This design was run with a modified .lib file in place of the original IHP SG13G2 PDK's. Gate delays, capacitances and power were changed (see the excerpt below), so these are not the results of the original IHP SG13G2. The PDK's .lef, .gds and wire RC files are unchanged.

[src/rtl/mips_wb_pkg.sv]
// Shared opcode constants, FSM/source enums and the writeback decoder
// for the multicycle MIPS writeback sequencer.
package mips_wb_pkg;

  localparam logic [5:0] OP_SPECIAL = 6'h00;
  localparam logic [5:0] OP_REGIMM  = 6'h01;
  localparam logic [5:0] OP_J       = 6'h02;
  localparam logic [5:0] OP_JAL     = 6'h03;
  localparam logic [5:0] OP_BEQ     = 6'h04;
  localparam logic [5:0] OP_BNE     = 6'h05;
  localparam logic [5:0] OP_BLEZ    = 6'h06;
  localparam logic [5:0] OP_BGTZ    = 6'h07;
  localparam logic [5:0] OP_LB      = 6'h20;
  localparam logic [5:0] OP_LH      = 6'h21;
  localparam logic [5:0] OP_LWL     = 6'h22;
  localparam logic [5:0] OP_LW      = 6'h23;
  localparam logic [5:0] OP_LBU     = 6'h24;
  localparam logic [5:0] OP_LHU     = 6'h25;
  localparam logic [5:0] OP_LWR     = 6'h26;
  localparam logic [5:0] OP_SB      = 6'h28;
  localparam logic [5:0] OP_SH      = 6'h29;
  localparam logic [5:0] OP_SWL     = 6'h2A;
  localparam logic [5:0] OP_SW      = 6'h2B;
  localparam logic [5:0] OP_SWR     = 6'h2E;

  localparam logic [5:0] FN_JR      = 6'h08;
  localparam logic [5:0] FN_JALR    = 6'h09;
  localparam logic [5:0] FN_SYSCALL = 6'h0C;
  localparam logic [5:0] FN_BREAK   = 6'h0D;
  localparam logic [5:0] FN_MTHI    = 6'h11;
  localparam logic [5:0] FN_MTLO    = 6'h13;
  localparam logic [5:0] FN_MULT    = 6'h18;
  localparam logic [5:0] FN_MULTU   = 6'h19;
  localparam logic [5:0] FN_DIV     = 6'h1A;
  localparam logic [5:0] FN_DIVU    = 6'h1B;

  localparam logic [4:0] RI_BLTZAL  = 5'h10;
  localparam logic [4:0] RI_BGEZAL  = 5'h11;

  typedef enum logic [1:0] {
    IDLE, WAIT_MEM, WRITE, DONE
  } wb_state_t;

  typedef enum logic [1:0] {
    SRC_ALU, SRC_MEM, SRC_LINK
  } wb_src_t;

  typedef struct packed {
    logic       wr;
    wb_src_t    src;
    logic [4:0] dest;
  } wb_dec_t;

  function automatic wb_dec_t wb_decode(input logic [31:0] ins);
    wb_dec_t    d;
    logic [5:0] op;
    logic [5:0] fn;
    logic [4:0] rt;
    op     = ins[31:26];
    fn     = ins[5:0];
    rt     = ins[20:16];
    d.wr   = 1'b1;
    d.src  = SRC_ALU;
    d.dest = rt;
    unique case (1'b1)
      (op == OP_SPECIAL): begin
        d.dest = ins[15:11];
        if (fn == FN_JALR)
          d.src = SRC_LINK;
        else if (fn inside {FN_JR, FN_SYSCALL, FN_BREAK,
                            FN_MTHI, FN_MTLO, FN_MULT,
                            FN_MULTU, FN_DIV, FN_DIVU})
          d.wr = 1'b0;
      end
      (op == OP_REGIMM): begin
        if (rt inside {RI_BLTZAL, RI_BGEZAL}) begin
          d.dest = 5'd31;
          d.src  = SRC_LINK;
        end else begin
          d.wr = 1'b0;
        end
      end
      (op == OP_JAL): begin
        d.dest = 5'd31;
        d.src  = SRC_LINK;
      end
      (op inside {OP_J, OP_BEQ, OP_BNE, OP_BLEZ, OP_BGTZ,
                  OP_SB, OP_SH, OP_SWL, OP_SW, OP_SWR}):
        d.wr = 1'b0;
      (op inside {OP_LB, OP_LH, OP_LWL, OP_LW,
                  OP_LBU, OP_LHU, OP_LWR}):
        d.src = SRC_MEM;
      default: ;
    endcase
    return d;
  endfunction

endpackage

[src/rtl/mips_load_align.sv]
// Little-endian load lane selection, extension and LWL/LWR merge
// of the returned memory word into the old rt value.
module mips_load_align
  import mips_wb_pkg::*;
(
  input  logic [5:0]  opcode,
  input  logic [1:0]  addr_lo,
  input  logic [31:0] mem_rdata,
  input  logic [31:0] old_rt,
  output logic [31:0] load_data
);

  logic [7:0]  b;
  logic [15:0] h;

  always_comb begin
    b = mem_rdata[{addr_lo, 3'b000} +: 8];
    h = addr_lo[1] ? mem_rdata[31:16] : mem_rdata[15:0];
    load_data = mem_rdata;
    unique case (opcode)
      OP_LB:  load_data = {{24{b[7]}}, b};
      OP_LBU: load_data = {24'd0, b};
      OP_LH:  load_data = {{16{h[15]}}, h};
      OP_LHU: load_data = {16'd0, h};
      OP_LWL: begin
        case (addr_lo)
          2'd0: load_data = {mem_rdata[7:0], old_rt[23:0]};
          2'd1: load_data = {mem_rdata[15:0], old_rt[15:0]};
          2'd2: load_data = {mem_rdata[23:0], old_rt[7:0]};
          2'd3: load_data = mem_rdata;
        endcase
      end
      OP_LWR: begin
        case (addr_lo)
          2'd0: load_data = mem_rdata;
          2'd1: load_data = {old_rt[31:24], mem_rdata[31:8]};
          2'd2: load_data = {old_rt[31:16], mem_rdata[31:16]};
          2'd3: load_data = {old_rt[31:8], mem_rdata[31:24]};
        endcase
      end
      default: ;
    endcase
  end

endmodule

[src/rtl/mips_writeback_ctrl.sv]
// Writeback sequencer driving the register-file write port and commit.
// Optional WB_BYPASS_EN adds byp_valid/byp_addr/byp_data forwarding ports.
module mips_writeback_ctrl
  import mips_wb_pkg::*;
#(
  parameter int unsigned MEM_TIMEOUT = 255,
  parameter int unsigned LINK_OFFSET = 8
) (
  input  logic        clk,
  input  logic        reset,
  input  logic        active,
  input  logic        wb_valid,
  output logic        wb_ready,
  input  logic [31:0] instr,
  input  logic [31:0] alu_result,
  input  logic [31:0] pc,
  input  logic [31:0] old_rt,
  input  logic [1:0]  addr_lo,
  input  logic [31:0] mem_rdata,
  input  logic        mem_rvalid,
  output logic        rf_we,
  output logic [4:0]  rf_waddr,
  output logic [31:0] rf_wdata,
  output logic        commit,
  output logic        mem_err
`ifdef WB_BYPASS_EN
  ,
  output logic        byp_valid,
  output logic [4:0]  byp_addr,
  output logic [31:0] byp_data
`endif
);

  localparam logic [15:0] TMO = 16'(MEM_TIMEOUT);

  wb_state_t   state_q, state_d;
  wb_dec_t     dec;
  logic [5:0]  op_q;
  logic [1:0]  alo_q;
  logic [31:0] old_rt_q;
  logic [4:0]  waddr_q;
  logic [31:0] wdata_q;
  logic [15:0] cnt_q, cnt_inc;
  logic        err_q;
  logic        xfer, ld_hit, abort;
  logic [31:0] ld_val;

  assign dec = wb_decode(instr);

  mips_load_align u_align (
    .opcode    (op_q),
    .addr_lo   (alo_q),
    .mem_rdata (mem_rdata),
    .old_rt    (old_rt_q),
    .load_data (ld_val)
  );

  always_comb begin
    state_d = state_q;
    cnt_inc = cnt_q + 16'd1;
    xfer    = 1'b0;
    ld_hit  = 1'b0;
    abort   = 1'b0;
    if (active) begin
      unique case (state_q)
        IDLE: if (wb_valid) begin
          xfer = 1'b1;
          if (!dec.wr)
            state_d = DONE;
          else if (dec.src == SRC_MEM)
            state_d = WAIT_MEM;
          else
            state_d = WRITE;
        end
        // a response on the expiry cycle still completes the load
        WAIT_MEM: if (mem_rvalid) begin
          ld_hit  = 1'b1;
          state_d = WRITE;
        end else if (MEM_TIMEOUT != 0 && cnt_inc == TMO) begin
          abort   = 1'b1;
          state_d = DONE;
        end
        WRITE:   state_d = DONE;
        DONE:    state_d = IDLE;
        default: state_d = IDLE;
      endcase
    end
  end

  always_ff @(posedge clk) begin
    if (reset) begin
      state_q  <= IDLE;
      op_q     <= '0;
      alo_q    <= '0;
      old_rt_q <= '0;
      waddr_q  <= '0;
      wdata_q  <= '0;
      cnt_q    <= '0;
      err_q    <= 1'b0;
    end else begin
      state_q <= state_d;
      if (xfer) begin
        op_q     <= instr[31:26];
        alo_q    <= addr_lo;
        old_rt_q <= old_rt;
        waddr_q  <= dec.wr ? dec.dest : 5'd0;
        wdata_q  <= (dec.src == SRC_LINK)
                    ? pc + 32'(LINK_OFFSET) : alu_result;
        cnt_q    <= '0;
        err_q    <= 1'b0;
      end
      if (active && state_q == WAIT_MEM)
        cnt_q <= cnt_inc;
      if (ld_hit)
        wdata_q <= ld_val;
      if (abort)
        err_q <= 1'b1;
    end
  end

  assign wb_ready = (state_q == IDLE);
  assign rf_we    = active && state_q == WRITE && waddr_q != 5'd0;
  assign commit   = active && state_q == DONE;
  assign rf_waddr = waddr_q;
  assign rf_wdata = wdata_q;
  assign mem_err  = err_q;

`ifdef WB_BYPASS_EN
  assign byp_valid = (state_q == WRITE || state_q == DONE)
                     && waddr_q != 5'd0 && !err_q;
  assign byp_addr  = waddr_q;
  assign byp_data  = wdata_q;
`endif

endmodule
[config.mk]
export PLATFORM = ihp-sg13g2
export DESIGN_NAME = mips_writeback_ctrl
export DESIGN_NICKNAME = d
export VERILOG_FILES = /design/src/rtl/mips_wb_pkg.sv /design/src/rtl/mips_load_align.sv /design/src/rtl/mips_writeback_ctrl.sv
export SDC_FILE = /design/constraint.sdc
export NUM_CORES = 1
export LEC_CHECK = 0
export BUFFER_PORTS_ARGS = -buffer_cell sg13g2_buf_4
export CAP_MARGIN = 20
export CORE_MARGIN = 35
export CORE_UTILIZATION = 45
export CTS_BUF_LIST = sg13g2_buf_16
export DETAILED_ROUTE_END_ITERATION = 8
export HOLD_SLACK_MARGIN = 0.02
export LIB_FILES = /design/modified/sg13g2_stdcell_typ_1p20V_25C.lib
export PLACE_DENSITY = 0.73
export SLEW_MARGIN = 0
export SYNTH_ARGS = -nofsm -noshare
export SYNTH_HDL_FRONTEND = slang
export SYNTH_SLANG_ARGS = --single-unit
export TNS_END_PERCENT = 100
[constraint.sdc]
create_clock -name clk -period 2.9 [get_ports clk]
set_clock_uncertainty 0.05 [all_clocks]
set_input_delay 0.58 -clock clk [delete_from_list [all_inputs] [get_ports clk]]
set_output_delay 0.58 -clock clk [all_outputs]
set_load 0.01 [all_outputs]
[ihp-sg13g2_excerpts/config.mk]
# Excerpt of ihp-sg13g2/config.mk
# A value set with ?= is a default, which the design's own settings replace.
export DONT_USE_CELLS += \
sg13g2_lgcp_1 \
sg13g2_sighold \
sg13g2_slgcp_1 \
sg13g2_dfrbp_2
export MIN_ROUTING_LAYER    ?= Metal2
export MAX_ROUTING_LAYER    ?= Metal5
[ihp-sg13g2_excerpts/tech.lef]
# Excerpt of ihp-sg13g2/lef/sg13g2_tech.lef
LAYER Metal1
  TYPE ROUTING ;
  DIRECTION HORIZONTAL ;
  PITCH 0.42 ;
  WIDTH 0.16 ;
END Metal1
LAYER Metal2
  TYPE ROUTING ;
  DIRECTION VERTICAL ;
  PITCH 0.48 ;
  WIDTH 0.20 ;
END Metal2
LAYER Metal3
  TYPE ROUTING ;
  DIRECTION HORIZONTAL ;
  PITCH 0.42 ;
  WIDTH 0.20 ;
END Metal3
LAYER Metal4
  TYPE ROUTING ;
  DIRECTION VERTICAL ;
  PITCH 0.48 ;
  WIDTH 0.20 ;
END Metal4
LAYER Metal5
  TYPE ROUTING ;
  DIRECTION HORIZONTAL ;
  PITCH 0.42 ;
  WIDTH 0.20 ;
END Metal5
# Excerpt of ihp-sg13g2/lef/sg13g2_stdcell.lef
SITE CoreSite
  CLASS CORE ;
  SIZE 0.48 BY 3.78 ;
END CoreSite
[ihp-sg13g2_excerpts/setRC.tcl]
# Excerpt of ihp-sg13g2/setRC.tcl
# Resistance in kohm and capacitance in pF, per um of wire. Final timing uses extracted values instead.
set_layer_rc -layer Metal2 -resistance 2.53519E-03 -capacitance 1.69121E-04
set_layer_rc -layer Metal3 -resistance 1.54329E-03 -capacitance 1.82832E-04
set_layer_rc -layer Metal4 -resistance 6.31424E-04 -capacitance 1.66454E-04
set_layer_rc -layer Metal5 -resistance 6.84051E-04 -capacitance 8.57431E-05
set_wire_rc -signal -resistance 2.07259E-03 -capacitance 1.73072E-04
set_wire_rc -clock -resistance 2.48603E-03 -capacitance 1.44812E-04
[ihp-sg13g2_excerpts/modified/cells.lib]
/* Modified .lib (not the original IHP SG13G2 values) */
/* Excerpt of the modified library that the flow read. It holds, for a selection of cell families,
   the type with the most total area after synthesis of run 1. It also covers part of the worst
   setup path after synthesis of run 1. Some of that path's arcs have their delay table, with only
   the index points near the path's slews and loads. Where several tables fit an arc's edges, the
   slowest sets its delay; tables that set no delay on this path are left out. Further tables are
   examples, with their first few index points only. Everything else is left out. */
/* /design/modified/sg13g2_stdcell_typ_1p20V_25C.lib (modified) */
library (sg13g2_stdcell_typ_1p20V_25C) {
  delay_model : table_lookup;
  capacitive_load_unit (1,pf);
  leakage_power_unit : "1pW";
  time_unit : "1ns";
  voltage_unit : "1V";
  input_threshold_pct_fall : 50;
  input_threshold_pct_rise : 50;
  nom_voltage : 1.2;
  output_threshold_pct_fall : 50;
  output_threshold_pct_rise : 50;
  slew_lower_threshold_pct_fall : 20;
  slew_lower_threshold_pct_rise : 20;
  slew_upper_threshold_pct_fall : 80;
  slew_upper_threshold_pct_rise : 80;
  power_lut_template (POWER_7x7ds1) {
    variable_1 : input_transition_time;
    variable_2 : total_output_net_capacitance;
  }
  lu_table_template (TIMING_DELAY_7x7ds1) {
    variable_1 : input_net_transition;
    variable_2 : total_output_net_capacitance;
  }
  power_lut_template (passive_POWER_7x1ds1) {
    variable_1 : input_transition_time;
  }
  cell (sg13g2_a21oi_1) {
    area : 9.072;
    cell_leakage_power : 58.3833;
    pin (Y) {
      direction : "output";
      function : "!((A1*A2)+B1)";
      max_capacitance : 0.3;
      timing () {
        related_pin : "B1";
        timing_sense : negative_unate;
        timing_type : combinational;
        when : "(A1 * !A2)";
        cell_fall (TIMING_DELAY_7x7ds1) {
          index_1 ("0.0966, 0.174, 0.3294");
          index_2 ("0.001, 0.0234, 0.039");
          values ( \
            "0.0559416, 0.153064, 0.201018", \
            "0.0706658, 0.196874, 0.253094", \
            "0.0896158, 0.26258, 0.334589" \
          );
        }
      }
      internal_power () {
        related_pin : "B1";
        rise_power (POWER_7x7ds1) {
          index_1 ("0.0186, 0.0966");
          index_2 ("0.001, 0.0234, 0.039");
          values ( \
            "0.00394656, 0.00473398, 0.00466134", \
            "0.00384195, 0.00429602, 0.00438054" \
          );
        }
      }
    }
    pin (A1) {
      direction : "input";
      capacitance : 0.00265225;
    }
    pin (A2) {
      direction : "input";
      capacitance : 0.00268355;
    }
    pin (B1) {
      direction : "input";
      capacitance : 0.0025329;
    }
  }
  cell (sg13g2_a221oi_1) {
    area : 14.5152;
    pin (Y) {
      direction : "output";
      function : "!((A1*A2)+(B1*B2)+C1)";
      max_capacitance : 0.3;
      timing () {
        related_pin : "C1";
        timing_sense : negative_unate;
        timing_type : combinational;
        when : "(!A1 * !A2 * B1 * !B2)";
        cell_rise (TIMING_DELAY_7x7ds1) {
          index_1 ("0.0186, 0.0966");
          index_2 ("0.001, 0.0234");
          values ( \
            "0.077261, 0.289414", \
            "0.113326, 0.330429" \
          );
        }
      }
    }
    pin (A1) {
      direction : "input";
      capacitance : 0.00261056;
    }
    pin (A2) {
      direction : "input";
      capacitance : 0.00264217;
    }
    pin (B1) {
      direction : "input";
      capacitance : 0.00257359;
    }
    pin (B2) {
      direction : "input";
      capacitance : 0.00265812;
    }
    pin (C1) {
      direction : "input";
      capacitance : 0.00251319;
    }
  }
  cell (sg13g2_and2_1) {
    area : 9.072;
    cell_leakage_power : 64.6767;
    pin (X) {
      direction : "output";
      function : "(A*B)";
      max_capacitance : 0.3;
      timing () {
        related_pin : "A";
        timing_sense : positive_unate;
        timing_type : combinational;
        cell_rise (TIMING_DELAY_7x7ds1) {
          index_1 ("0.0186, 0.0966, 0.174");
          index_2 ("0.001, 0.0234, 0.039");
          values ( \
            "0.0696124, 0.141836, 0.187724", \
            "0.103412, 0.176657, 0.222466", \
            "0.125592, 0.199705, 0.24575" \
          );
        }
      }
    }
    pin (A) {
      direction : "input";
      capacitance : 0.00272054;
    }
    pin (B) {
      direction : "input";
      capacitance : 0.00271365;
    }
  }
  cell (sg13g2_buf_1) {
    area : 7.2576;
    cell_leakage_power : 51.849;
    pin (X) {
      direction : "output";
      function : "A";
      max_capacitance : 0.3;
      timing () {
        related_pin : "A";
        timing_sense : positive_unate;
        timing_type : combinational;
        cell_rise (TIMING_DELAY_7x7ds1) {
          index_1 ("0.0966, 0.174");
          index_2 ("0.001, 0.0234, 0.039");
          values ( \
            "0.0921015, 0.165643, 0.214091", \
            "0.115205, 0.189565, 0.237921" \
          );
        }
        cell_fall (TIMING_DELAY_7x7ds1) {
          index_1 ("0.0186, 0.0966");
          index_2 ("0.001, 0.0234, 0.039");
          values ( \
            "0.0584951, 0.119759, 0.158479", \
            "0.0948842, 0.157771, 0.196564" \
          );
        }
      }
    }
    pin (A) {
      direction : "input";
      capacitance : 0.00215022;
    }
  }
  cell (sg13g2_dfrbpq_1) {
    area : 48.9888;
    cell_leakage_power : 357.361;
    pin (Q) {
      direction : "output";
      function : "IQ";
      max_capacitance : 0.3;
      timing () {
        related_pin : "CLK";
        timing_sense : non_unate;
        timing_type : rising_edge;
        cell_rise (TIMING_DELAY_7x7ds1) {
          index_1 ("0.0186, 0.0966, 0.174");
          index_2 ("0.001, 0.0234");
          values ( \
            "0.165691, 0.234849", \
            "0.205516, 0.275284", \
            "0.232725, 0.302365" \
          );
        }
      }
    }
    pin (CLK) {
      direction : "input";
      capacitance : 0.00340671;
      internal_power () {
        rise_power (passive_POWER_7x1ds1) {
          index_1 ("0.0186, 0.0966, 0.174");
          values ( \
            "0.0162388, 0.0156709, 0.0157097" \
          );
        }
      }
    }
    pin (D) {
      direction : "input";
      capacitance : 0.00174613;
    }
    pin (RESET_B) {
      direction : "input";
      capacitance : 0.00625659;
    }
    ff (IQ,IQN) {
      clear : "RESET_B'";
      clocked_on : "CLK";
      next_state : "D";
    }
  }
  cell (sg13g2_inv_1) {
    area : 5.4432;
    cell_leakage_power : 47.8824;
    pin (Y) {
      direction : "output";
      function : "!(A)";
      max_capacitance : 0.3;
      timing () {
        related_pin : "A";
        timing_sense : negative_unate;
        timing_type : combinational;
        cell_rise (TIMING_DELAY_7x7ds1) {
          index_1 ("0.0186, 0.0966");
          index_2 ("0.001, 0.0234, 0.039");
          values ( \
            "0.0191252, 0.0789541, 0.119167", \
            "0.0370451, 0.118462, 0.160278" \
          );
        }
      }
    }
    pin (A) {
      direction : "input";
      capacitance : 0.00260938;
    }
  }
  cell (sg13g2_mux2_1) {
    area : 18.144;
    cell_leakage_power : 98.5356;
    pin (X) {
      direction : "output";
      function : "(!S*A0)+(S*A1)";
      max_capacitance : 0.3;
      timing () {
        related_pin : "A0";
        timing_sense : positive_unate;
        timing_type : combinational;
        cell_rise (TIMING_DELAY_7x7ds1) {
          index_1 ("0.0186, 0.0966");
          index_2 ("0.001, 0.0234");
          values ( \
            "0.0715415, 0.135491", \
            "0.103701, 0.167952" \
          );
        }
      }
    }
    pin (A0) {
      direction : "input";
      capacitance : 0.00339227;
    }
    pin (A1) {
      direction : "input";
      capacitance : 0.00351922;
    }
    pin (S) {
      direction : "input";
      capacitance : 0.00616138;
    }
  }
  cell (sg13g2_nand2_1) {
    area : 7.2576;
    cell_leakage_power : 48.7474;
    pin (Y) {
      direction : "output";
      function : "!(A*B)";
      max_capacitance : 0.3;
      internal_power () {
        related_pin : "B";
        rise_power (POWER_7x7ds1) {
          index_1 ("0.0186, 0.0966, 0.174");
          index_2 ("0.001, 0.0234");
          values ( \
            "0.00326086, 0.00350749", \
            "0.00300584, 0.00327993", \
            "0.00320032, 0.00317684" \
          );
        }
      }
    }
    pin (A) {
      direction : "input";
      capacitance : 0.00268391;
    }
    pin (B) {
      direction : "input";
      capacitance : 0.00276965;
    }
  }
  cell (sg13g2_nand3_1) {
    area : 9.072;
    pin (Y) {
      direction : "output";
      function : "!(A*B*C)";
      max_capacitance : 0.3;
      timing () {
        related_pin : "B";
        timing_sense : negative_unate;
        timing_type : combinational;
        cell_fall (TIMING_DELAY_7x7ds1) {
          index_1 ("0.0966, 0.174, 0.3294");
          index_2 ("0.001, 0.0234");
          values ( \
            "0.137191, 0.385902", \
            "0.166836, 0.440477", \
            "0.206808, 0.533752" \
          );
        }
      }
    }
    pin (A) {
      direction : "input";
      capacitance : 0.00267819;
    }
    pin (B) {
      direction : "input";
      capacitance : 0.00279883;
    }
    pin (C) {
      direction : "input";
      capacitance : 0.00277063;
    }
  }
  cell (sg13g2_nor2_1) {
    area : 7.2576;
    cell_leakage_power : 33.9986;
    pin (Y) {
      direction : "output";
      function : "!(A+B)";
      max_capacitance : 0.3;
      timing () {
        related_pin : "A";
        timing_sense : negative_unate;
        timing_type : combinational;
        cell_rise (TIMING_DELAY_7x7ds1) {
          index_1 ("0.0186, 0.0966");
          index_2 ("0.001, 0.0234");
          values ( \
            "0.0591465, 0.243813", \
            "0.0925109, 0.287696" \
          );
        }
      }
    }
    pin (A) {
      direction : "input";
      capacitance : 0.00364882;
    }
    pin (B) {
      direction : "input";
      capacitance : 0.00350287;
    }
  }
  cell (sg13g2_o21ai_1) {
    area : 9.072;
    cell_leakage_power : 58.2544;
    pin (Y) {
      direction : "output";
      function : "!((A1+A2)*B1)";
      max_capacitance : 0.3;
      timing () {
        related_pin : "A2";
        timing_sense : negative_unate;
        timing_type : combinational;
        cell_rise (TIMING_DELAY_7x7ds1) {
          index_1 ("0.0966, 0.174, 0.3294");
          index_2 ("0.001, 0.0234, 0.039");
          values ( \
            "0.131846, 0.377988, 0.539574", \
            "0.162813, 0.430193, 0.592436", \
            "0.207489, 0.527238, 0.699042" \
          );
        }
      }
    }
    pin (A1) {
      direction : "input";
      capacitance : 0.00438302;
    }
    pin (A2) {
      direction : "input";
      capacitance : 0.00434278;
    }
    pin (B1) {
      direction : "input";
      capacitance : 0.00417252;
    }
  }
  cell (sg13g2_or2_1) {
    area : 9.072;
    cell_leakage_power : 58.5964;
    pin (X) {
      direction : "output";
      function : "(A+B)";
      max_capacitance : 0.3;
    }
    pin (A) {
      direction : "input";
      capacitance : 0.00301187;
    }
    pin (B) {
      direction : "input";
      capacitance : 0.00280249;
    }
  }
  cell (sg13g2_or4_1) {
    area : 14.5152;
    pin (X) {
      direction : "output";
      function : "(A+B+C+D)";
      max_capacitance : 0.3;
      timing () {
        related_pin : "B";
        timing_sense : positive_unate;
        timing_type : combinational;
        cell_fall (TIMING_DELAY_7x7ds1) {
          index_1 ("0.0186, 0.0966, 0.174");
          index_2 ("0.001, 0.0234");
          values ( \
            "0.281054, 0.4158", \
            "0.322169, 0.457159", \
            "0.352868, 0.488803" \
          );
        }
      }
    }
    pin (A) {
      direction : "input";
      capacitance : 0.00315718;
    }
    pin (B) {
      direction : "input";
      capacitance : 0.00304652;
    }
    pin (C) {
      direction : "input";
      capacitance : 0.00300656;
    }
    pin (D) {
      direction : "input";
      capacitance : 0.00290639;
    }
  }
  cell (sg13g2_tiehi) {
    area : 7.2576;
    cell_leakage_power : 29.033;
    pin (L_HI) {
      direction : "output";
      function : "1";
    }
  }
  cell (sg13g2_xnor2_1) {
    area : 14.5152;
    cell_leakage_power : 140.232;
    pin (Y) {
      direction : "output";
      function : "!(A^B)";
      max_capacitance : 0.3;
      timing () {
        related_pin : "A";
        timing_sense : non_unate;
        timing_type : combinational;
        cell_rise (TIMING_DELAY_7x7ds1) {
          index_1 ("0.0186, 0.0966, 0.174");
          index_2 ("0.001, 0.0234");
          values ( \
            "0.0592917, 0.203192", \
            "0.0893122, 0.238255", \
            "0.107961, 0.26854" \
          );
        }
      }
    }
    pin (A) {
      direction : "input";
      capacitance : 0.00579044;
    }
    pin (B) {
      direction : "input";
      capacitance : 0.00524096;
    }
  }
}
# results with the modified .lib
# Use of the excerpt's cells after synthesis of run 1
[synth_cell_usage]
columns = ["cell", "n", "total_area_um2"]
rows = [
  ["dfrbpq_1", 96, 4702.9],
  ["nand2_1", 161, 1168.5],
  ["a21oi_1", 85, 771.1],
  ["o21ai_1", 80, 725.8],
  ["mux2_1", 38, 689.5],
  ["a221oi_1", 36, 522.5],
  ["buf_1", 59, 428.2],
  ["nor2_1", 54, 391.9],
  ["nand3_1", 39, 353.8],
  ["and2_1", 24, 217.7],
  ["xnor2_1", 14, 203.2],
  ["inv_1", 34, 185.1],
  ["or2_1", 12, 108.9],
  ["or4_1", 2, 29.0],
  ["tiehi", 1, 7.3],
  ["types not in the excerpt (22)", 243, 2957.5],
  ["total", 978, 13462.9],
]

# Cell delays on the worst setup path before layout of run 1
# OpenSTA, ideal clock, no wires.
[synth_launch]
kind = "input port to flip-flop"
port_arrival_ns = 0.5800
[synth_arcs]
columns = ["cell", "arc", "edges", "input_transition_ns", "load_pF", "cell_delay_ns"]
rows = [
  ["buf_2", "A -> X", "fall -> fall", 0.0000, 0.0247, 0.0933],
  ["or4_1", "B -> X", "fall -> fall", 0.0550, 0.0021, 0.3070],
  ["buf_1", "A -> X", "fall -> fall", 0.0610, 0.0191, 0.1286],
  ["a221oi_1", "C1 -> Y", "fall -> rise", 0.0753, 0.0022, 0.1148],
  ["buf_1", "A -> X", "rise -> rise", 0.1258, 0.0076, 0.1225],
  ["buf_2", "A -> X", "rise -> rise", 0.0493, 0.0328, 0.1330],
  ["buf_2", "A -> X", "rise -> rise", 0.0859, 0.0450, 0.1739],
  ["nand3_1", "B -> Y", "rise -> fall", 0.1122, 0.0041, 0.1783],
  ["o21ai_1", "A2 -> Y", "fall -> rise", 0.1344, 0.0026, 0.1652],
  ["a21oi_1", "B1 -> Y", "rise -> fall", 0.1204, 0.0018, 0.0641],
]
[synth_capture]
arrival_ns = 2.0607
required_ns = 2.7097
path_slack_ns = 0.6490

# results with the modified .lib
==> flow_summary_export.csv, run 1 <==
group,metric,value,unit
place,dp_hpwl,34.9,mm
place,port_buffers,197,
synth,yosysUniqueCellTypes,37,
grt,grt_antenna_before_repair,0,
critical_path,worst_setup_path_start_kind,"flip-flop",
drt,dr.pass1.iters,4,
critical_path,r2r_start,"alo_q[0]",
grt,grt_pass1_wl,58.6,mm
timing,setup_viol,0,
run_status,outcome,"finished with violations",
synth,seq_area_frac_synth,34.9,%
timing,slew_headroom,70.7,%
synth,synth_ff_type,"dfrbpq_1",
finish,area_growth_syn_to_layout,32.8,%
place,gp_congestion,0.575,
finish,fin_area,17900,µm²
cts,ctsResizeCount,0,
timing,tightestPinTransition,0.734,ns
finish,diodes,0,
drt,ant_nets,0,
cts,cts_tree,"done",
cts,cts-root-buf,"buf_16",
drt,finalWirelength,40.8,mm
worst_hold_path,worstHoldPathType,"flip-flop to flip-flop",
die,core_area,29400,µm²
synth,syn_area,13500,µm²
critical_path,r2r_end,"rf_wdata[14]",
timing,fin_tns_setup,0,ns
drt,drc,0,
die,die_x,243,µm
grt,gr-total-overflow,0,
cts,cts_max_path_buffers,2,
critical_path,critPathKind,"flip-flop to flip-flop",
finish,fin_util,60.8,%
job,cap_violations,0,
critical_path,cp.arrival,2.49,ns
die,taps,0,
timing,rsz0062_at_grt,"false",
worst_hold_path,min_from,"rf_wdata[13]",
timing,fanout_violations,1,
timing,slew_viol_final,0,
power,irDropWorstVdd,10.5,mV
cts,clock-sinks,96,
power,powerDensity,287,nW/µm²
timing,min_period,2.44,ns
finish,fillers,1612,
place,dpl-instance-area,17100,µm²
synth,ys_warn_count,1,
finish,drive_gt1_share,17.5,%
timing,final_hold_viol_count,0,
synth,netlist_instances,978,
grt,grt_pass1_vias,8146,
drt,avgRoutedWirePerCell,31.1,µm
die,die_h,243,µm
die,initial_utilization,45.8,%
critical_path,reg2reg_depth,8,
cts,cts_max_level,4,
drt,dr.first_iter.drc_count,478,
timing,period_share,84.1,%
cts,post-cts-setup-buffers,0,
synth,syn_avg_cell_area,13.8,µm²
critical_path,critPathMaxFanout,8,
cts,cts_buffers,17,
power,total_power,5.13,mW
cts,clk_latency,0.25,ns
critical_path,end_kind,"flip-flop",
critical_path,required,2.96,ns
cts,postCtsHoldBufs,0,
synth,synth_seq_cells,96,
drt,vias,8158,
run_status,violations,"max-fanout violations",
die,io-pin-count,208,
drt,via_per_inst,6.22,
timing,fmax,410,MHz
grt,grt_max_degree,17,
worst_hold_path,whs_endpoint,"rf_wdata[13]",
grt,grtUsageTotal,8.89,%
die,die_area,59000,µm²
worst_hold_path,min_path_cells,1,
power,p_leak,419,nW
finish,nNetsFinal,1480,
cts,clkSlewWorstSetupHoldPaths,0.03,ns
die,fp-row-count,45,
critical_path,r2r_slack,0.46,ns
-- metrics by stage --
stage | hold slack (ns) | std cells | setup WS [ns]
2_1_floorplan | 0.275 | 1073 | 0.649
3_3_place_gp | 0.299 | 1294 | 0.347
3_5_place_dp | 0.298 | 1294 | 0.292
4_1_cts | 0.308 | 1311 | 0.544
5_1_grt | 0.320 | 1311 | 0.359
6_report | 0.316 | 1311 | 0.461
-- cells in the final DEF, fill, tap and decap left out, drive strengths merged --
cell type	synthesis	layout
and4	4	4
nand2b	24	24
or4	3	3
nor2b	15	15
dfrbpq	96	96
or3	4	4
nand3b	10	10
mux2	38	38
or2	12	12
nand4	26	26
and3	13	13
xnor2	14	14
inv	34	34
and2	24	24
nor3	17	17
xor2	12	12
tiehi	1	96
o21ai	80	80
buf	84	322
nor4	21	21
nand2	162	162
a21oi	85	85
nand3	39	39
a221oi	36	36
a21o	12	12
mux4	8	8
a22oi	47	47
nor2	57	57
-- Yosys cell counts, types with 2 or more instances --
cell type | n | share of area [%]
nand2_1 | 161 | 8.7
dfrbpq_1 | 96 | 35
a21oi_1 | 85 | 5.7
o21ai_1 | 80 | 5.4
buf_1 | 59 | 3.2
nor2_1 | 54 | 2.9
a22oi_1 | 47 | 3.8
nand3_1 | 39 | 2.6
mux2_1 | 38 | 5.1
a221oi_1 | 36 | 3.9
inv_1 | 34 | 1.4
nand4_1 | 26 | 2.1
and2_1 | 24 | 1.6
nand2b_1 | 23 | 1.5
buf_2 | 21 | 1.4
nor4_1 | 17 | 1.4
nor3_1 | 16 | 1.1
nor2b_1 | 15 | 1.0
xnor2_1 | 14 | 1.5
and3_1 | 13 | 1.2
a21o_1 | 12 | 1.1
or2_1 | 12 | 0.81
xor2_1 | 12 | 1.3
nand3b_1 | 10 | 0.94
mux4_1 | 8 | 2.3
and4_1 | 4 | 0.43
nor4_2 | 4 | 0.65
or3_1 | 4 | 0.38
buf_4 | 3 | 0.32
nor2_2 | 3 | 0.24
or4_1 | 2 | 0.22
-- registers in the layout, summed over array words and instances (netlist names) --
register and cells:
cnt_q 16, rf_wdata 32, mem_err 1, rf_waddr 5, alo_q 2, old_rt_q 32, state_q 2, op_q 6
-- per-layer routing --
layer	vias up	track usage (%)	routed length [µm]
Metal3	303	14.5	18300
Metal2	3693	21.8	20700
Metal4	10	0	1700
Metal5	-	0	101
Metal1	4152	-	-
-- worst max-delay path by stage --
stage	startpoint	end	slack [ns]	cells after the start
after floorplan	instr[29]	rf_wdata[17]	0.65	10
after global placement	pc[6]	rf_wdata[18]	0.35	9
after detailed placement	pc[6]	rf_wdata[18]	0.29	9
after CTS	alo_q[0]	rf_wdata[14]	0.54	8
after global routing	op_q[0]	rf_wdata[26]	0.36	8
final	alo_q[0]	rf_wdata[14]	0.46	8
-- where the power goes --
part           switching [mW]  total [mW]  internal, mW
combinational           0.285       0.677         0.393
sequential             0.0324        2.78          2.75
clock                   0.432        1.67          1.23
-- worst max-delay path, cell delays in order (launching register included) --
cell and delay [ns]:
dfrbpq_1 0.21, buf_1 0.20, buf_1 0.26, buf_1 0.29
mux2_1 0.27, nand2_1 0.16, nand4_1 0.45, nand3_1 0.28
o21ai_1 0.14
-- cells by family after synthesis --
family	count (synthesis)	synth area share [%]
compound gates	260	19.9
xor+xnor	26	2.80
buf+inv	118	6.63
flops	96	34.9
mux	46	7.39
other cells	1	0.0539
simple gates	431	28.3
-- area by class of cell --
type / count / area (µm²) / area share [%]
tie cells: 96 / 697 / 3.90
flip-flops and latches: 96 / 4700 / 26.3
repair buffers: 305 / 3670 / 20.5
multi-input cells: 763 / 7860 / 44.0
clock buffers: 17 / 771 / 4.31
inverters: 34 / 185 / 1.03
No activity file was read; power rests on OpenSTA's default activity.
==> run 2, diff against run 1 <==
--- a/config.mk
+++ b/config.mk
@@ -5,6 +5,7 @@
 export SDC_FILE = /design/constraint.sdc
 export NUM_CORES = 1
 export LEC_CHECK = 0
+export ABC_AREA = 1
 export BUFFER_PORTS_ARGS = -buffer_cell sg13g2_buf_4
 export CAP_MARGIN = 20
 export CORE_MARGIN = 35
@@ -13,7 +14,7 @@
 export DETAILED_ROUTE_END_ITERATION = 8
 export HOLD_SLACK_MARGIN = 0.02
 export LIB_FILES = /design/modified/sg13g2_stdcell_typ_1p20V_25C.lib
-export PLACE_DENSITY = 0.73
+export PLACE_DENSITY = 0.76
 export SLEW_MARGIN = 0
 export SYNTH_ARGS = -nofsm -noshare
 export SYNTH_HDL_FRONTEND = slang
==> constraint.sdc (replaced) <==
create_clock -name clk -period 2.1 [get_ports clk]
set_clock_uncertainty 0.05 [all_clocks]
set_input_delay 0.42 -clock clk [delete_from_list [all_inputs] [get_ports clk]]
set_output_delay 0.42 -clock clk [all_outputs]
set_load 0.01 [all_outputs]
# results with the modified .lib
==> flow_summary_export.csv, run 2 <==
group,metric,value,unit
die,initial_utilization,46.3,%
critical_path,required,2.15,ns
worst_hold_path,whs_endpoint,"rf_wdata[13]",
place,dp_hpwl,36.4,mm
critical_path,end_kind,"flip-flop",
synth,ys_warn_count,1,
power,p_seq_share,52.2,%
critical_path,reg2reg_depth,19,
timing,final_hold_viol_count,0,
die,io-pin-count,208,
synth,synth_ff_type,"dfrbpq_1",
power,p_clk_share,31.6,%
critical_path,critPathKind,"flip-flop to flip-flop",
timing,min_period,3.13,ns
finish,diodes,0,
timing,slew_viol_final,0,
critical_path,cp_top_family,"simple AND/OR/NAND/NOR gates",
synth,synth.most_common_cell,"nor2_1",
grt,use_metal3,16.9,%
drt,dr.pass1.iters,5,
critical_path,cp.arrival,3.18,ns
cts,cts-root-buf,"buf_16",
critical_path,slowest_stage,"nor3_2",
drt,vias,9315,
drt,dr.first_iter.drc_count,712,
timing,tightestPinTransition,0.339,ns
drt,finalWirelength,46.3,mm
synth,yosysUniqueCellTypes,33,
critical_path,r2r_start,"cnt_q[2]",
grt,grt_max_degree,17,
timing,fanout_violations,1,
die,core_area,27100,µm²
synth,post-synth-top-area-cell,"dfrbpq_1",
die,fp-row-count,43,
cts,cts_max_level,4,
cts,cts_tree,"done",
synth,synth_area_leaders,"dfrbpq_1 (38%), nor2_1 (11%), a21oi_1 (9.6%)",
grt,grtUsageTotal,10.3,%
critical_path,cp_num_buf_inv,3,
run_status,violations,"max-fanout violations, negative setup slack",
grt,grt_pass1_vias,9050,
timing,rsz0062_at_grt,"true",
die,die_h,237,µm
finish,drive_gt1_share,27.6,%
finish,area_growth_syn_to_layout,63.8,%
critical_path,r2r_end,"state_q[1]",
drt,ant_nets,0,
finish,fin_area,20500,µm²
timing,fmax,319,MHz
run_status,outcome,"finished with violations",
finish,layout_commonest_cell,"buf_1",
grt,grt_pass1_wl,64.5,mm
cts,clk_latency,0.25,ns
power,p_int,6.27,mW
finish,final_cell_mix,"buf_1 (244), buf_4 (204), nor2_1 (177)",
cts,cts_max_path_buffers,2,
cts,clkSlewWorstSetupHoldPaths,0.03,ns
power,netSwitchingPower,1.20,mW
timing,fin_tns_setup,-11.84,ns
job,cap_violations,0,
timing,period_share,149,%
power,p_leak,297,nW
cts,clock-sinks,96,
worst_hold_path,min_path_cells,2,
critical_path,worst_setup_path_start_kind,"flip-flop",
synth,synth_seq_cells,96,
finish,nNetsFinal,1743,
worst_hold_path,worstHoldPathType,"flip-flop to flip-flop",
synth,netlist_instances,1009,
synth,synthTopCellsByCount,"nor2_1 (198), a21oi_1 (132), inv_1 (114), dfrbpq_1 (96)",
timing,worst_slack,-1.03,ns
timing,setup_viol,45,
power,p_sw_share,16.0,%
grt,use_metal2,24.8,%
place,gp_congestion,0.596,
synth,yosys.area.top_type_share,37.6,%
drt,drc,0,
critical_path,r2r_slack,-1.03,ns
grt,grt.busiest_layer,"Metal2",
synth,seq_area_frac_synth,37.6,%
cts,postCtsHoldBufs,0,
die,die_x,237,µm
grt,grt_antenna_before_repair,0,
die,taps,0,
power,powerDensity,364,nW/µm²
grt,gr-total-overflow,0,
worst_hold_path,min_from,"rf_wdata[13]",
place,pre_cts_ws,-0.884,ns
place,dpl-instance-area,17800,µm²
drt,via_per_inst,5.86,
finish,fillers,1220,
synth,syn_area,12500,µm²
die,die_area,56100,µm²
power,irDropWorstVdd,7.89,mV
timing,slew_headroom,86.5,%
power,combPwrFrac,16.2,%
place,port_buffers,197,
grt,use_metal4,0.514,%
cts,cts_buffers,17,
critical_path,cp_cell_sequence,"inv_2, nor2_2, nand2_2, nor3_2, nand2_2, nor2_2, nand2_2, buf_1, nor2b_2, nand2_2, buf_2, xnor2_1, nor4_2, nand2b_1, nor3_2, nor2b_2, nor3_2, nor2_2, nor3_2",
synth,syn_avg_cell_area,12.4,µm²
critical_path,critPathMaxFanout,4,
drt,avgRoutedWirePerCell,29.1,µm
critical_path,cpPeakStageDelay,0.25,ns
-- run 2: worst min-delay path: stages (launching register included) --
cell	delay (ns)
dfrbpq_1	0.19
nand2_1	0.07
a21oi_1	0.08
-- run 2: what timing repair did --
| item | CTS | global route |
|---|---|---|
| setup buffers | 57 | 36 |
| pin swaps | 64 | 63 |
| hold endpoints to repair | 0 | 0 |
| endpoints found under the setup margin | 39 | 54 |
| resized for setup | 91 | 92 |
-- run 2: worst max path at each step --
stage          slack, ns    endpoint     start  cells after the start
2_1_floorplan      -0.85  state_q[1]  cnt_q[0]                     18
3_3_place_gp       -0.74  state_q[1]  cnt_q[2]                     18
3_5_place_dp       -0.88  state_q[1]  cnt_q[2]                     20
4_1_cts            -0.78  state_q[0]  cnt_q[1]                     18
5_1_grt            -1.35  state_q[1]  cnt_q[3]                     19
6_report           -1.03  state_q[1]  cnt_q[2]                     19
-- run 2: cell type report --
class / instances / area (µm²) / area share (%)
multi-input cells: 730 / 7260 / 35.4
inverters: 117 / 695 / 3.39
clock buffers: 17 / 771 / 3.76
flip-flops and latches: 96 / 4710 / 23.0
clock inverters: 15 / 81.6 / 0.398
tie cells: 96 / 697 / 3.40
repair buffers: 518 / 6300 / 30.7
-- run 2: logic make-up after synthesis --
kind of cell	after synthesis	share of synthesized area, %
and+or+nand+nor	442	29.5
AOI/OAI and AO/OA	268	21.5
buffers and inverters	182	8.97
DFF	96	37.6
xor gates and xnor gates	18	2.09
muxes	2	0.290
other	1	0.0580
-- run 2: through the flow --
step	util (%)	hold slack [ns]	std cells	power, mW
2_1_floorplan	-	0.292	1104	4.42
3_3_place_gp	65.8	0.315	1486	4.99
3_5_place_dp	65.8	0.317	1486	5.00
4_1_cts	72.8	0.334	1570	7.40
5_1_grt	75.8	0.330	1589	7.63
6_report	75.8	0.331	1589	7.47
-- run 2: layer usage --
layer   part of all wire (%)  routed length (µm)
Metal4                   7.3                3370
Metal2                    48               22400
Metal3                    44               20400
Metal5                  0.18                  85
-- run 2: power by group through the flow --
stage	registers (mW)	clock network (mW)	logic [mW]
after floorplan	3.92	0	0.505
after global placement	3.93	0	1.06
after detailed placement	3.93	0	1.07
after CTS	3.90	2.37	1.13
after global routing	3.91	2.44	1.28
final	3.90	2.36	1.21
==> run 3, diff against run 2 <==
--- a/config.mk
+++ b/config.mk
@@ -5,9 +5,9 @@
 export SDC_FILE = /design/constraint.sdc
 export NUM_CORES = 1
 export LEC_CHECK = 0
-export ABC_AREA = 1
 export BUFFER_PORTS_ARGS = -buffer_cell sg13g2_buf_4
 export CAP_MARGIN = 20
+export CORE_ASPECT_RATIO = 1.25
 export CORE_MARGIN = 35
 export CORE_UTILIZATION = 45
 export CTS_BUF_LIST = sg13g2_buf_16
# results with the modified .lib
==> flow_summary_export.csv, run 3 (synthesis results as in run 1) <==
group,metric,value,unit
drt,drc,0,
die,io-pin-count,208,
worst_hold_path,worstHoldPathType,"flip-flop to flip-flop",
grt,gr-total-overflow,0,
timing,period_share,99.4,%
die,initial_utilization,46.1,%
finish,area_growth_syn_to_layout,39.7,%
critical_path,critPathMaxFanout,4,
timing,final_hold_viol_count,0,
drt,dr.first_iter.drc_count,822,
cts,clock-sinks,96,
cts,cts_tree,"done",
finish,seq_area,4700,µm²
timing,fanout_violations,1,
critical_path,worst_setup_path_start_kind,"input pin",
die,fp-row-count,50,
die,die_h,263,µm
place,gp_congestion,0.570,
finish,layout_commonest_cell,"buf_4",
drt,finalWirelength,42.6,mm
cts,cts-root-buf,"buf_16",
critical_path,critPathKind,"input pin to flip-flop",
timing,slew_viol_final,0,
grt,grt_pass1_wl,61.4,mm
timing,fmax,479,MHz
critical_path,path_common_cell,"buf_4",
drt,via_per_inst,6.25,
power,irDropWorstVdd,18.6,mV
drt,vias,8761,
timing,min_period,2.09,ns
cts,cts_max_level,4,
critical_path,cpPeakStageDelay,0.38,ns
drt,avgRoutedWirePerCell,30.4,µm
cts,clkSlewWorstSetupHoldPaths,0.03,ns
power,total_power,7.15,mW
die,core_area,29200,µm²
finish,final_cell_mix,"buf_4 (203), nand2_1 (158), buf_1 (153)",
finish,fin_area,18800,µm²
power,p_leak,390,nW
die,taps,0,
critical_path,cp.arrival,2.10,ns
grt,grt_pass1_vias,8387,
timing,setup_viol,0,
grt,grtUsageTotal,9.22,%
place,dpl-instance-area,17800,µm²
critical_path,end_kind,"flip-flop",
job,cap_violations,0,
run_status,outcome,"finished with violations",
timing,slew_headroom,86.4,%
place,dp_hpwl,36.2,mm
cts,postCtsHoldBufs,0,
finish,multi_input_area,7940,µm²
drt,ant_nets,0,
grt,grt_antenna_before_repair,0,
finish,diodes,0,
critical_path,required,2.12,ns
power,powerDensity,380,nW/µm²
drt,dr.pass1.iters,5,
run_status,violations,"max-fanout violations",
timing,tightestPinTransition,0.342,ns
grt,grt_max_degree,17,
die,die_area,59200,µm²
finish,drive_gt1_share,20.3,%
cts,clk_latency,0.24,ns
die,die_x,225,µm
finish,nNetsFinal,1571,
finish,fillers,1549,
critical_path,cp_cell_sequence,"buf_4, nand4_1, buf_4, or4_2, nor2_1, xor2_1, nand3_1, a221oi_1",
cts,cts_max_path_buffers,2,
critical_path,slowest_stage,"or4_2",
place,port_buffers,197,
cts,cts_buffers,17,
-- run 3: cell count changes in the layout (fill, tap and decap cells not counted), moves of 18 or more --
cell     previous run  this run
a21oi_2            44         0
buf_16             35        17
nand4_1             2        26
mux2_1              2        38
nor3_2             27         2
buf_1             244       153
a22oi_1            79        47
inv_1             117        34
nor3_1             56        15
nor2_2             24         5
nor2_1            177        52
nand3_1            12        39
o21ai_1            33        80
nand2_1            46       158
-- run 3: per-layer routing --
layer | GRT usage [%] | wire length (µm) | share of wire, %
Metal5 | 0 | 43 | 0.10
Metal4 | 0.401 | 2980 | 7.0
Metal3 | 13.7 | 17900 | 42
Metal2 | 23.8 | 21600 | 51
-- run 3: timing repair --
| action | in CTS | in global routing |
|---|---|---|
| setup endpoints to repair | 4 | 32 |
| setup buffers | 0 | 10 |
| resized for setup | 2 | 18 |
| gates cloned | 0 | 0 |
| pin swaps | 4 | 21 |
-- run 3: path summary, 6_finish.rpt --
check | start | endpoint | slack, ns | cells after the start
min | old_rt_q[6] | old_rt_q[6] | 0.31 | 2
max reg2reg | op_q[1] | rf_wdata[11] | 0.10 | 9
max | pc[6] | rf_wdata[27] | 0.01 | 8
min reg2reg | old_rt_q[6] | old_rt_q[6] | 0.31 | 2
-- run 3: area by class of cell --
type	instances	area share, %
clock buffers	17	4.10
repair buffers	396	24.0
inverters	34	0.984
flip-flops and latches	96	25.0
multi-input cells	763	42.2
tie cells	96	3.71
-- run 3: worst max-delay path: cells and delay by family --
| kind | cells | cell delay (ns) |
|---|---|---|
| AOI/OAI and AO/OA | 1 | 0.26 |
| xor gates and xnor gates | 1 | 0.15 |
| buffers and inverters | 2 | 0.25 |
| and+or+nand+nor | 4 | 1.02 |
-- run 3: report_power, final --
group,internal [mW],switching (mW)
Sequential,3.80,0.0435
Combinational,0.588,0.415
Clock,1.70,0.598
Total,6.09,1.06
-- run 3: through the flow --
| stage | setup WS, ns | utilization [%] | setup TNS [ns] | hold slack [ns] | cells |
|---|---|---|---|---|---|
| after floorplan | 0.00901 | - | 0 | 0.275 | 1073 |
| after global placement | -0.285 | 61.0 | -5.04 | 0.300 | 1374 |
| after detailed placement | -0.305 | 61.0 | -4.79 | 0.299 | 1375 |
| after CTS | 0.000414 | 63.8 | 0 | 0.308 | 1392 |
| after global routing | -0.0283 | 64.4 | -0.109 | 0.327 | 1402 |
| final | 0.0128 | 64.4 | 0 | 0.314 | 1402 |
